<file path="src/rtl/stream_xbar_pkg.sv">
// stream_xbar_pkg: shared FSM encoding and route-select helper for the stream crossbar.
package stream_xbar_pkg;
   typedef enum logic [1:0] {IDLE = 2'd0, ROUTED = 2'd1, DRAIN = 2'd2} state_t;
   function automatic logic sel_in_range(input int unsigned sel, input int unsigned n);
      return sel < n;
   endfunction
endpackage

</file>
<file path="src/rtl/cmn_EnResetReg.sv">
// cmn_EnResetReg: enable-gated register with synchronous active-low reset.
module cmn_EnResetReg #(
   parameter int W = 1,
   parameter logic [W-1:0] RST_VAL = '0
) (
   input  logic         clk,
   input  logic         reset,
   input  logic         i_en,
   input  logic [W-1:0] i_d,
   output logic [W-1:0] o_q
);
   always_ff @(posedge clk) begin
      if (!reset) o_q <= RST_VAL;
      else if (i_en) o_q <= i_d;
   end
endmodule

</file>
<file path="src/rtl/stream_inflight_counter.sv">
// stream_inflight_counter: words accepted by the module but not yet returned,
// saturating at 0 (unsolicited output) and at MAX.
module stream_inflight_counter #(
   parameter int MAX = 4,
   localparam int CW = $clog2(MAX + 1)
) (
   input  logic          clk,
   input  logic          reset,
   input  logic          i_inc,
   input  logic          i_dec,
   output logic [CW-1:0] o_count,
   output logic          o_full,
   output logic          o_empty
);
   logic [CW-1:0] r_count;
   assign o_count = r_count;
   assign o_full  = r_count == CW'(MAX);
   assign o_empty = r_count == '0;
   always_ff @(posedge clk) begin
      if (!reset) r_count <= '0;
      else if (i_inc && !i_dec && !o_full) r_count <= r_count + 1'b1;
      else if (i_dec && !i_inc && !o_empty) r_count <= r_count - 1'b1;
   end
endmodule

</file>
<file path="src/rtl/stream_xbar_ctrl.sv">
// stream_xbar_ctrl: steers the adapter stream pair to one of N_MODULES accelerators,
// holding any reroute until the active module has returned all in-flight words.
module stream_xbar_ctrl
   import stream_xbar_pkg::*;
#(
   parameter int N_MODULES    = 2,
   parameter int DATA_W       = 32,
   parameter int MAX_INFLIGHT = 4,
   localparam int SEL_W = $clog2(N_MODULES)
) (
   input  logic                          clk,
   input  logic                          reset,
   input  logic [SEL_W-1:0]              cfg_sel,
   input  logic                          cfg_val,
   output logic                          cfg_rdy,
   output logic                          cfg_err,
   input  logic                          up_i_val,
   output logic                          up_i_rdy,
   input  logic [DATA_W-1:0]             up_i_data,
   output logic                          up_o_val,
   input  logic                          up_o_rdy,
   output logic [DATA_W-1:0]             up_o_data,
   output logic [N_MODULES-1:0]          mod_i_val,
   input  logic [N_MODULES-1:0]          mod_i_rdy,
   output logic [N_MODULES*DATA_W-1:0]   mod_i_data,
   input  logic [N_MODULES-1:0]          mod_o_val,
   output logic [N_MODULES-1:0]          mod_o_rdy,
   input  logic [N_MODULES*DATA_W-1:0]   mod_o_data,
   output logic [SEL_W-1:0]              cur_sel,
   output logic                          busy
);
   localparam int CW = $clog2(MAX_INFLIGHT + 1);
   state_t        r_state;
   logic [CW-1:0] w_inflight;
   logic          w_full, w_empty, w_in_range, w_req, w_routed, w_live, w_inc, w_dec;
   assign w_in_range = sel_in_range(32'(cfg_sel), N_MODULES);
   assign w_req      = reset & cfg_val & w_in_range;
   assign cfg_err    = reset & cfg_val & ~w_in_range;
   assign cfg_rdy    = w_req & (r_state == IDLE || w_empty);
   assign w_routed   = r_state == ROUTED;
   assign w_live     = r_state != IDLE;
   assign busy       = !w_routed || !w_empty;
   always_ff @(posedge clk) begin
      if (!reset) r_state <= IDLE;
      else
         unique case (r_state)
            IDLE:    r_state <= w_req ? ROUTED : IDLE;
            ROUTED:  r_state <= (w_req && !w_empty) ? DRAIN : ROUTED;
            DRAIN:   r_state <= (w_empty && (w_req || !cfg_val)) ? ROUTED : DRAIN;
            default: r_state <= IDLE;
         endcase
   end
   cmn_EnResetReg #(.W(SEL_W)) u_route (
      .clk(clk), .reset(reset), .i_en(cfg_rdy), .i_d(cfg_sel), .o_q(cur_sel)
   );
   // Input side only opens in ROUTED so DRAIN cannot grow the count it waits on.
   assign up_i_rdy   = w_routed & mod_i_rdy[cur_sel] & ~w_full;
   assign up_o_val   = w_live & mod_o_val[cur_sel];
   assign up_o_data  = mod_o_data[int'(cur_sel) * DATA_W +: DATA_W];
   assign mod_i_data = {N_MODULES{up_i_data}};
   always_comb begin
      mod_i_val = '0;
      mod_o_rdy = '0;
      mod_i_val[cur_sel] = w_routed & up_i_val & ~w_full;
      mod_o_rdy[cur_sel] = w_live & up_o_rdy;
   end
   assign w_inc = up_i_val & up_i_rdy;
   assign w_dec = up_o_val & up_o_rdy;
   stream_inflight_counter #(.MAX(MAX_INFLIGHT)) u_cnt (
      .clk(clk), .reset(reset), .i_inc(w_inc), .i_dec(w_dec),
      .o_count(w_inflight), .o_full(w_full), .o_empty(w_empty)
   );
endmodule

</file>
<file path="config.mk">
export PLATFORM = ihp-sg13g2
export DESIGN_NAME = stream_xbar_ctrl
export DESIGN_NICKNAME = d
export VERILOG_FILES = /design/src/rtl/stream_xbar_pkg.sv /design/src/rtl/cmn_EnResetReg.sv /design/src/rtl/stream_inflight_counter.sv /design/src/rtl/stream_xbar_ctrl.sv
export SDC_FILE = /design/constraint.sdc
export NUM_CORES = 1
export LEC_CHECK = 0
export BUFFER_PORTS_ARGS = -buffer_cell sg13g2_buf_2
export CORE_MARGIN = 17
export CORE_UTILIZATION = 29
export CTS_BUF_LIST = sg13g2_buf_4
export CTS_CLUSTER_SIZE = 6
export DETAILED_ROUTE_END_ITERATION = 10
export PLACE_DENSITY = 0.8
export SLEW_MARGIN = 20
export SYNTH_ARGS = -nofsm -noshare
export SYNTH_HDL_FRONTEND = slang
export SYNTH_SLANG_ARGS = --single-unit
export TNS_END_PERCENT = 5
</file>
<file path="constraint.sdc">
create_clock -name clk -period 1 [get_ports clk]
set_input_delay 0.1 -clock clk [delete_from_list [all_inputs] [get_ports clk]]
set_output_delay 0.1 -clock clk [all_outputs]
set_load 0.02 [all_outputs]
</file>
# --- Word-level counts from Yosys, hierarchy flattened ---
# Cells that the tools add are included.
word_totals:
  reg_bits: 6
  in_bits: 106
  output_inout_bits: 106
  elab_cells: 56
classes:
  n_addsub: 2
  n_lt_le_gt_ge: 2
  eq_ne: 3
  n_shift: 1
  muxes: 12
  n_bitwise: 13
  n_reduce_logical: 20
ops:
  columns: ["operator", "count"]
  rows:
  - ["$shiftx A64 B7 Y32", 1]
  - ["$and A1 B1 Y1", 10]
  - ["$logic_and A1 B1 Y1", 7]
  - ["$logic_not A1 Y1", 6]
  - ["$mux W1", 6]
  - ["$mux W3", 2]
  - ["$pmux W2 S3", 1]
  - ["$and A2 B2 Y2", 2]
  - ["$mux W2", 2]
  - ["$reduce_bool A2 Y1", 2]
  - ["$add A3 B1 Y3 const B", 1]
  - ["$eq A3 B3 Y1 const B", 1]
  - ["$logic_not A3 Y1", 1]
  - ["$logic_or A1 B1 Y1", 3]
  - ["$sub A3 B1 Y3 const B", 1]
  - ["$eq A2 B1 Y1 const B", 1]
  - ["$eq A2 B2 Y1 const B", 1]
  - ["$logic_not A2 Y1", 1]
  - ["$lt A1 B2 Y1 const B", 1]
  - ["$demux W1 S1", 1]
  - ["$ge A1 B1 Y1 const B", 1]
  - ["$not A1 Y1", 1]

# --- Longest topological paths before layout ---
# Gate-level depths: netlist of run 1.
logic_depth:
  depth_word: 10
  ltp_mapped: 6
  mapped_depth_nobuf: 4

# --- Modules after synthesis ---
# A second synthesis of run 1 with hierarchy kept.
unflattened:
  hier_cells: 173
  area_unflattened_um2: 2086.5
by_module_without_submodules:
  columns: ["module", "instances", "cells_per_inst", "area_per_inst_um2"]
  rows:
  - ["stream_xbar_ctrl", 1, 137, 1569.4]
  - ["stream_inflight_counter", 1, 32, 433.6]
  - ["cmn_EnResetReg", 1, 4, 83.5]

# --- Least setup slack after synthesis of run 1 ---
# No wires, ideal clock.
synth_path:
  kind: "register -> register"
  start: "register u_route.o_q"
  end: "register u_cnt.r_count[2], in the netlist u_cnt.o_count[2]"
  arrival_time_ns: 0.926
  required_time_ns: 0.873
  path_slack_ns: -0.053
  stages_incl_launch_ff: 7
  n_path_buf: 2
  path_cell_list: "dfrbpq_1 > buf_16 > nand2_2 > a221oi_1 > buf_4 > and4_1 > nor4_2"
synth_via:
  elab_chain_cells: 9
  word_cells_on_any_way: 17
synth_rtl:
  columns: ["item", "line", "text"]
  rows:
  - ["start, declared", "cmn_EnResetReg.sv:10", "output logic [W-1:0] o_q"]
  - ["start signal, assigned", "cmn_EnResetReg.sv:14", "else if (i_en) o_q <= i_d;"]
  - ["$mux W1 (implied by the code) (2 in series)", "stream_xbar_ctrl.sv:57", "assign up_i_rdy = w_routed & mod_i_rdy[cur_sel] & ~w_full;"]
  - ["$and A1 B1 Y1 (2 in series)", "stream_xbar_ctrl.sv:57", null]
  - ["$and A1 B1 Y1", "stream_xbar_ctrl.sv:67", "assign w_inc = up_i_val & up_i_rdy;"]
  - ["$logic_not A1 Y1", "stream_inflight_counter.sv:22", "else if (i_dec && !i_inc && !o_empty) r_count <= r_count - 1'b1;"]
  - ["$logic_and A1 B1 Y1 (2 in series)", "stream_inflight_counter.sv:22", null]
  - ["$reduce_bool A2 Y1 (no line)", null, null]
  - ["end signal, assigned", "stream_inflight_counter.sv:21", "else if (i_inc && !i_dec && !o_full) r_count <= r_count + 1'b1;"]
  - ["end signal, assigned", "stream_inflight_counter.sv:22", null]
  - ["end, declared", "stream_inflight_counter.sv:15", "logic [CW-1:0] r_count;"]
# Parallel ways exist; a longest one is shown, timed or not. The select of a mux whose other input is x is not followed.
# A chain may end at the register's enable or synchronous reset.

# --- Worst setup path in the final report of run 1 ---
layout_path:
  start: "register u_route.o_q"
  end: "register u_cnt.r_count[0], in the netlist u_cnt.o_count[0]"
# Same word-level chain as after synthesis.

==> results of run 1 <==
[layout by cell type (no fill, tap or decap), drive strengths merged, types with 3 or more instances in the layout]
cell type    n
a21o         3
a21oi        5
a221oi       3
and2         3
buf        140
dfrbpq       6
inv          5
mux2        33
nand2        6
nand2b       3
nor2         6
nor2b        3
nor3         4
o21ai        4
tiehi        6
[critical path, stage by stage (launching register included)]
cell and delay (ns):
dfrbpq_2 0.20, nand2b_1 0.11, a221oi_1 0.20, buf_2 0.16, xnor2_1 0.07, a221oi_1 0.14
[where the power goes]
group / internal (mW) / switching, mW / total, mW
registers: 0.336 / 0.00405 / 0.340
clock network: 0.113 / 0.0714 / 0.184
logic: 0.229 / 0.197 / 0.426
total: 0.677 / 0.273 / 0.950
[metal layers]
metal | vias to the layer above | share of wire | track usage
Metal4 | 0 | 0.014 | 0.00375
Metal1 | 656 | - | -
Metal2 | 558 | 0.48 | 0.132
Metal3 | 36 | 0.51 | 0.106
Metal5 | - | 0 | 0
[cells by family (layout without fill, tap and decap cells)]
family | count (synthesis) | in the layout | share of synthesized area
mux | 33 | 33 | 0.293
buf+inv | 76 | 145 | 0.290
xor+xnor | 1 | 1 | 0.00710
simple gates | 36 | 36 | 0.171
compound gates | 16 | 16 | 0.0878
other cells | 2 | 7 | 0.00710
flops | 6 | 6 | 0.144
[worst min path at each step]
stage | from | endpoint | slack (ns) | depth (start not counted)
after floorplan | reset | r_state[0] | 0.19 | 2
after global placement | up_i_data[13] | mod_i_data[13] | 0.20 | 0
after detailed placement | up_i_data[13] | mod_i_data[13] | 0.20 | 0
after CTS | cfg_sel | u_route.o_q | 0.11 | 3
after global routing | cfg_sel | u_route.o_q | 0.12 | 3
final | cfg_sel | u_route.o_q | 0.11 | 3
[flip-flops by register name, indices dropped and copies added, names as in the netlist]
| register | count |
|---|---|
| u_cnt.o_count | 3 |
| r_state | 2 |
| u_route.o_q | 1 |
[cell type report]
class / instances / area share
Clock buffer: 3 / 0.0153
Clock inverter: 1 / 0.00191
Inverter: 4 / 0.00764
Multi-Input combinational cell: 86 / 0.406
Sequential cell: 6 / 0.105
Tie cell: 7 / 0.0178
Timing Repair Buffer: 137 / 0.446
[repair_timing]
| item | in CTS | in global routing |
|---|---|---|
| gates resized for setup | 13 | 7 |
| pin swaps | 3 | 3 |
| setup buffers | 2 | 0 |
| setup endpoints to repair | 31 | 34 |
==> results.cfg, run 1 <==
[clocking]
cts_hold_buf = 0
cts_num_sinks = 6
htree_levels = 1
root_buffer = buf_4
clock_path_buffers = 2
clk_pin_slew_ns = 0.03
cts_made_buffers = 3
cts_tree = done
clk_latency_ns = 0.17

[run_status]
violations = negative setup slack
status = finished with violations

[route]
wl_metal3_um = 3290
route.detailed.drc = 0
ant_nets = 0
drtIter0Drc = 56
viasPerCell = 5.12
wirelength_um = 6480
wl_metal4_um = 93
wl_per_cell_um = 26.6
wl_metal2_um = 3100
dr.pass1.iters = 6
vias = 1250

[timing]
worst_pin_slew_ns = 0.191
setup_viol = 2
fin_skew_ns = 0.00668
finalHoldViolations = 0
fin_crit_ns = 1.03
relSlewSlack = 0.924
drv_fanout = 0
finalMaxSlewViolations = 0
finalHoldWorstSlack_ns = 0.113
final.period_utilization = 1.03
tns_ns = -0.0444
fin_ws_ns = -0.0291
fmax_mhz = 972
grt_setup_unrepaired = yes

[grt]
grtUsageTotal = 0.0598
grt_pass1_vias = 1249
grt_max_degree = 9
antenna_found_initial = 0
grt_pass1_wl_um = 9150
grt-ovfl-total = 0

[power]
irDropWorstVdd_mv = 2.62
powerDensity_nw_per_um2 = 334
p_leak_nw = 254
finalPower_mw = 0.950

[synthesis]
syn_area_um2 = 2040
synthDistinctLibCells = 33
yosysTopAreaCellShare = 0.293
avgSynthCellArea_um2 = 12.0
synth_top_cell_by_area = mux2_1
synth_warnings = 1
ys_top_cells_by_count = 68 x buf_1, 33 x mux2_1, 6 x dfrbpq_1, 6 x nor2_1, 5 x nand2_1
syn_inst = 170
synth.most_common_cell = buf_1
synth-seq-area-share = 0.144
ys_ff_latch = 6
synthTopCellsByArea = mux2_1 29%, buf_1 24%, dfrbpq_1 14%, buf_16 2.2%, a221oi_1 2.1%
synth_ff_type = dfrbpq_1

[setup_path]
critical_path_arrival_ns = 1.04
worstRegToRegCells = 5
startpoint = u_route.o_q
timing.rr.end = u_cnt.o_count[0]
worstReg2RegStart = u_route.o_q
crit_end = u_cnt.o_count[0]
cp-start-kind = register
worstSetupEndpointType = register
path_max_fanout = 5
setup.worst_path.class = register to register
crit_required_ns = 1.01
regToRegSetupSlack_ns = -0.03

[final_layout]
final_cells = 244
nNetsFinal = 351
seqCellArea_um2 = 299
final_core_util = 0.430
drive_above_1_share = 0.553
multi_input_area_um2 = 1160
diodes = 0
final_design_area_no_fill_um2 = 2850
syn_to_final_growth_pct = 39.3
fill_cells = 431

[placed_design]
dp_hpwl_um = 5730
placed_area_um2 = 2700
place_inst = 238
gp_congestion = 0.526
dpl_worst_slack_ns = -0.0441
numPortBuffers = 114

[die]
io_pins = 212
taps = 0
dieArea_um2 = 13900
die_y_um = 118
row_count = 21
chipWidth_um = 118
core_um2 = 6630
start_util = 0.308

[worst_hold_path]
min_path_type = input pin to register

[flow_run]
drv_cap = 0
No activity file was read; power rests on OpenSTA's default activity.
==> run 2, diff against run 1 <==
Settings changed: REMOVE_ABC_BUFFERS set to 1.
==> results.cfg, run 2 (same netlist as run 1, synthesis figures left out) <==
[run_status]
status = finished with violations
violations = negative setup slack

[die]
start_util = 0.308
taps = 0
row_count = 21
chipWidth_um = 118
core_um2 = 6630
io_pins = 212
dieArea_um2 = 13900
die_y_um = 118

[timing]
finalHoldViolations = 0
fin_crit_ns = 1.01
fin_ws_ns = -0.00965
fin_skew_ns = 0.000987
finalHoldWorstSlack_ns = 0.109
finalMaxSlewViolations = 0
worst_pin_slew_ns = 0.213
relSlewSlack = 0.915
grt_setup_unrepaired = yes
final.period_utilization = 1.01
setup_viol = 2
drv_fanout = 0
fmax_mhz = 990

[grt]
grt-ovfl-total = 0
antenna_found_initial = 0
grt_pass1_wl_um = 11300
grtUsageTotal = 0.0783
grt_pass1_vias = 1438
grt_max_degree = 9

[final_layout]
final_cell_mix = 120 x buf_2, 33 x mux2_1, 13 x buf_1
multi_input_area_um2 = 1160
fill_cells = 413
nNetsFinal = 353
largest_reg_flops = 3
diodes = 0
seqCellArea_um2 = 298
drive_above_1_share = 0.567
final_core_util = 0.433
final_common_cell = buf_2
syn_to_final_growth_pct = 40.5

[setup_path]
crit_required_ns = 1.02
cp-start-kind = register
path_max_fanout = 8
worstSetupEndpointType = register
critical_path_arrival_ns = 1.03
setup.worst_path.class = register to register

[route]
wl_metal3_um = 4070
wl_metal4_um = 117
wl_per_cell_um = 35.9
wl_metal2_um = 3720
route.detailed.drc = 0
dr.pass1.iters = 4
wirelength_um = 8780
drtIter0Drc = 72
ant_nets = 0
viasPerCell = 5.82
vias = 1426

[power]
p_leak_nw = 256
finalPower_mw = 0.945
irDropWorstVdd_mv = 4.28
powerDensity_nw_per_um2 = 329

[clocking]
cts_made_buffers = 3
clock_path_buffers = 2
htree_levels = 1
clk_pin_slew_ns = 0.03
cts_tree = done
root_buffer = buf_4
cts_hold_buf = 0
cts_num_sinks = 6
clk_latency_ns = 0.16

[worst_hold_path]
min_path_type = input pin to register

[placed_design]
numPortBuffers = 114
dpl_worst_slack_ns = -0.00772
gp_congestion = 0.526
dp_hpwl_um = 7720

[flow_run]
drv_cap = 0
## run 2: critical path: stages, from the launching register on
cell and delay [ns]:
dfrbpq_2 0.21, nand2b_1 0.12, a221oi_1 0.15, buf_2 0.12, buf_8 0.08, a21oi_2 0.06, a221oi_1 0.13
## run 2: cell type report
cell class | instances | area share
Sequential cell | 6 | 0.104
Timing Repair Buffer | 139 | 0.452
Inverter | 4 | 0.00758
Tie cell | 7 | 0.0177
Multi-Input combinational cell | 86 | 0.404
Clock buffer | 3 | 0.0152
## run 2: path summary, 6_finish.rpt
| path | cells after the start | slack (ns) | start | to |
|---|---|---|---|---|
| min | 3 | 0.11 | cfg_sel | u_route.o_q |
| min reg2reg | 2 | 0.41 | r_state[0] | r_state[0] |
| max | 6 | -0.01 | u_route.o_q | u_cnt.o_count[0] |
| max reg2reg | 6 | -0.01 | u_route.o_q | u_cnt.o_count[0] |
## run 2: power breakdown
part / switching, mW / total, mW / internal [mW]
combinational: 0.197 / 0.431 / 0.234
sequential: 0.00417 / 0.339 / 0.335
clock: 0.0655 / 0.175 / 0.109
## run 2: routing by layer
layer | share of wire | up-vias | GRT usage
Metal5 | 0.099 | - | 0.0352
Metal4 | 0.013 | 60 | 0
Metal3 | 0.46 | 70 | 0.134
Metal2 | 0.42 | 637 | 0.139
Metal1 | - | 659 | -
## run 2: timing repair
item                                    in CTS  in global routing
setup buffers                                2                  2
endpoints found under the setup margin      39                 35
gates resized for setup                     16                  6
pin swaps                                    0                  6
## run 2: stage by stage
step / cells / instance area, um^2 / TNS, ns
2_1_floorplan: 103 / 1510 / -8.73
3_3_place_gp: 238 / 2710 / 0
3_5_place_dp: 238 / 2710 / -0.00772
4_1_cts: 243 / 2820 / 0
5_1_grt: 245 / 2870 / -0.408
6_report: 245 / 2870 / -0.0190
==> run 3, diff against run 2 <==
Settings changed: SKIP_CTS_REPAIR_TIMING set to 1.
==> results.cfg, run 3 (same netlist as run 1, synthesis figures left out) <==
[route]
wl_per_cell_um = 35.9
route.detailed.drc = 0
dr.pass1.iters = 4
vias = 1428
wirelength_um = 8730
viasPerCell = 5.88
drtIter0Drc = 77
ant_nets = 0

[clocking]
clock_path_buffers = 2
root_buffer = buf_4
clk_latency_ns = 0.16
cts_made_buffers = 3
clk_pin_slew_ns = 0.03
cts_num_sinks = 6
htree_levels = 1
cts_tree = done

[run_status]
violations = negative setup slack
status = finished with violations

[final_layout]
drive_above_1_share = 0.580
syn_to_final_growth_pct = 40.6
nNetsFinal = 351
diodes = 0
final_cells = 243
largest_reg_flops = 3
final_common_cell = buf_2
final_cell_mix = 121 x buf_2, 33 x mux2_1, 10 x buf_1
final_design_area_no_fill_um2 = 2880

[grt]
grt-ovfl-total = 0
grtUsageTotal = 0.0783
grt_pass1_vias = 1431
antenna_found_initial = 0
grt_pass1_wl_um = 11300
grt_max_degree = 9

[setup_path]
cpMostUsedCell = a221oi_1
crit_required_ns = 1.02
critical_path_arrival_ns = 1.02
cpPeakStageDelay_ns = 0.21
path_cells = nand2b_1, a221oi_1, buf_2, buf_8, a21oi_2, a221oi_1
worstSetupEndpointType = register
crit_path_top_delay_cell = dfrbpq_2
cp-start-kind = register
setup.worst_path.class = register to register
path_max_fanout = 8

[placed_design]
placed_area_um2 = 2710
gp_congestion = 0.526
dp_hpwl_um = 7720
dpl_worst_slack_ns = -0.00772
numPortBuffers = 114
place_inst = 238

[timing]
tns_ns = -0.00198
drv_fanout = 0
relSlewSlack = 0.924
fin_crit_ns = 1.00
grt_setup_unrepaired = yes
finalMaxSlewViolations = 0
final.period_utilization = 1.00
fmax_mhz = 998
fin_skew_ns = 0.000394
setup_viol = 1
worst_pin_slew_ns = 0.191
fin_ws_ns = -0.00198
finalHoldViolations = 0

[power]
p_leak_nw = 257
finalPower_mw = 0.946
irDropWorstVdd_mv = 4.39
powerDensity_nw_per_um2 = 329

[die]
core_um2 = 6630
die_y_um = 118
start_util = 0.308
taps = 0
io_pins = 212
row_count = 21
dieArea_um2 = 13900
chipWidth_um = 118

[worst_hold_path]
min_path_type = input pin to register

[flow_run]
drv_cap = 0
==> run 3: changes by cell type in the layout (fill, tap and decap cells not counted), sizes merged <==
| cell | change |
|---|---|
| buf | -2 |
==> run 3: area by class of cell <==
| class | count | area [um^2] |
|---|---|---|
| clock buffers | 3 | 43.5 |
| flip-flops and latches | 6 | 298 |
| repair buffers | 137 | 1290 |
| tie cells | 7 | 50.8 |
| fillers | 412 | 3750 |
| multi-input cells | 86 | 1170 |
| inverters | 4 | 21.8 |
==> run 3: worst paths after layout <==
check	slack [ns]	cells after the start	start	endpoint
worst max-delay path	-0.002	6	u_route.o_q	u_cnt.o_count[0]
worst min-delay path	0.11	3	cfg_sel	u_route.o_q
worst max register to register	-0.002	6	u_route.o_q	u_cnt.o_count[0]
worst min register to register	0.41	2	r_state[0]	r_state[0]
==> run 3: power breakdown <==
part	switching [mW]	total [mW]	internal (mW)
Clock	0.0655	0.175	0.109
Combinational	0.197	0.432	0.235
Sequential	0.00426	0.339	0.335
==> run 3: worst max-delay path: cells and delay by family (launching register included) <==
family	cells	cell delay [ns]
buffers and inverters	2	0.20
and+or+nand+nor	1	0.12
DFF	1	0.21
AOI/OAI and AO/OA	3	0.33
==> run 3: metrics by stage <==
stage	hold WS (ns)	utilization
after detailed placement	0.202	0.409
after global routing	0.105	0.434
after floorplan	0.191	-
after CTS	0.105	0.416
after global placement	0.202	0.409
final	0.109	0.434
==> run 3: routing by layer <==
metal,routed length (um),track usage
Metal5,885,0.0352
Metal4,132,0
Metal3,4020,0.134
Metal2,3690,0.139
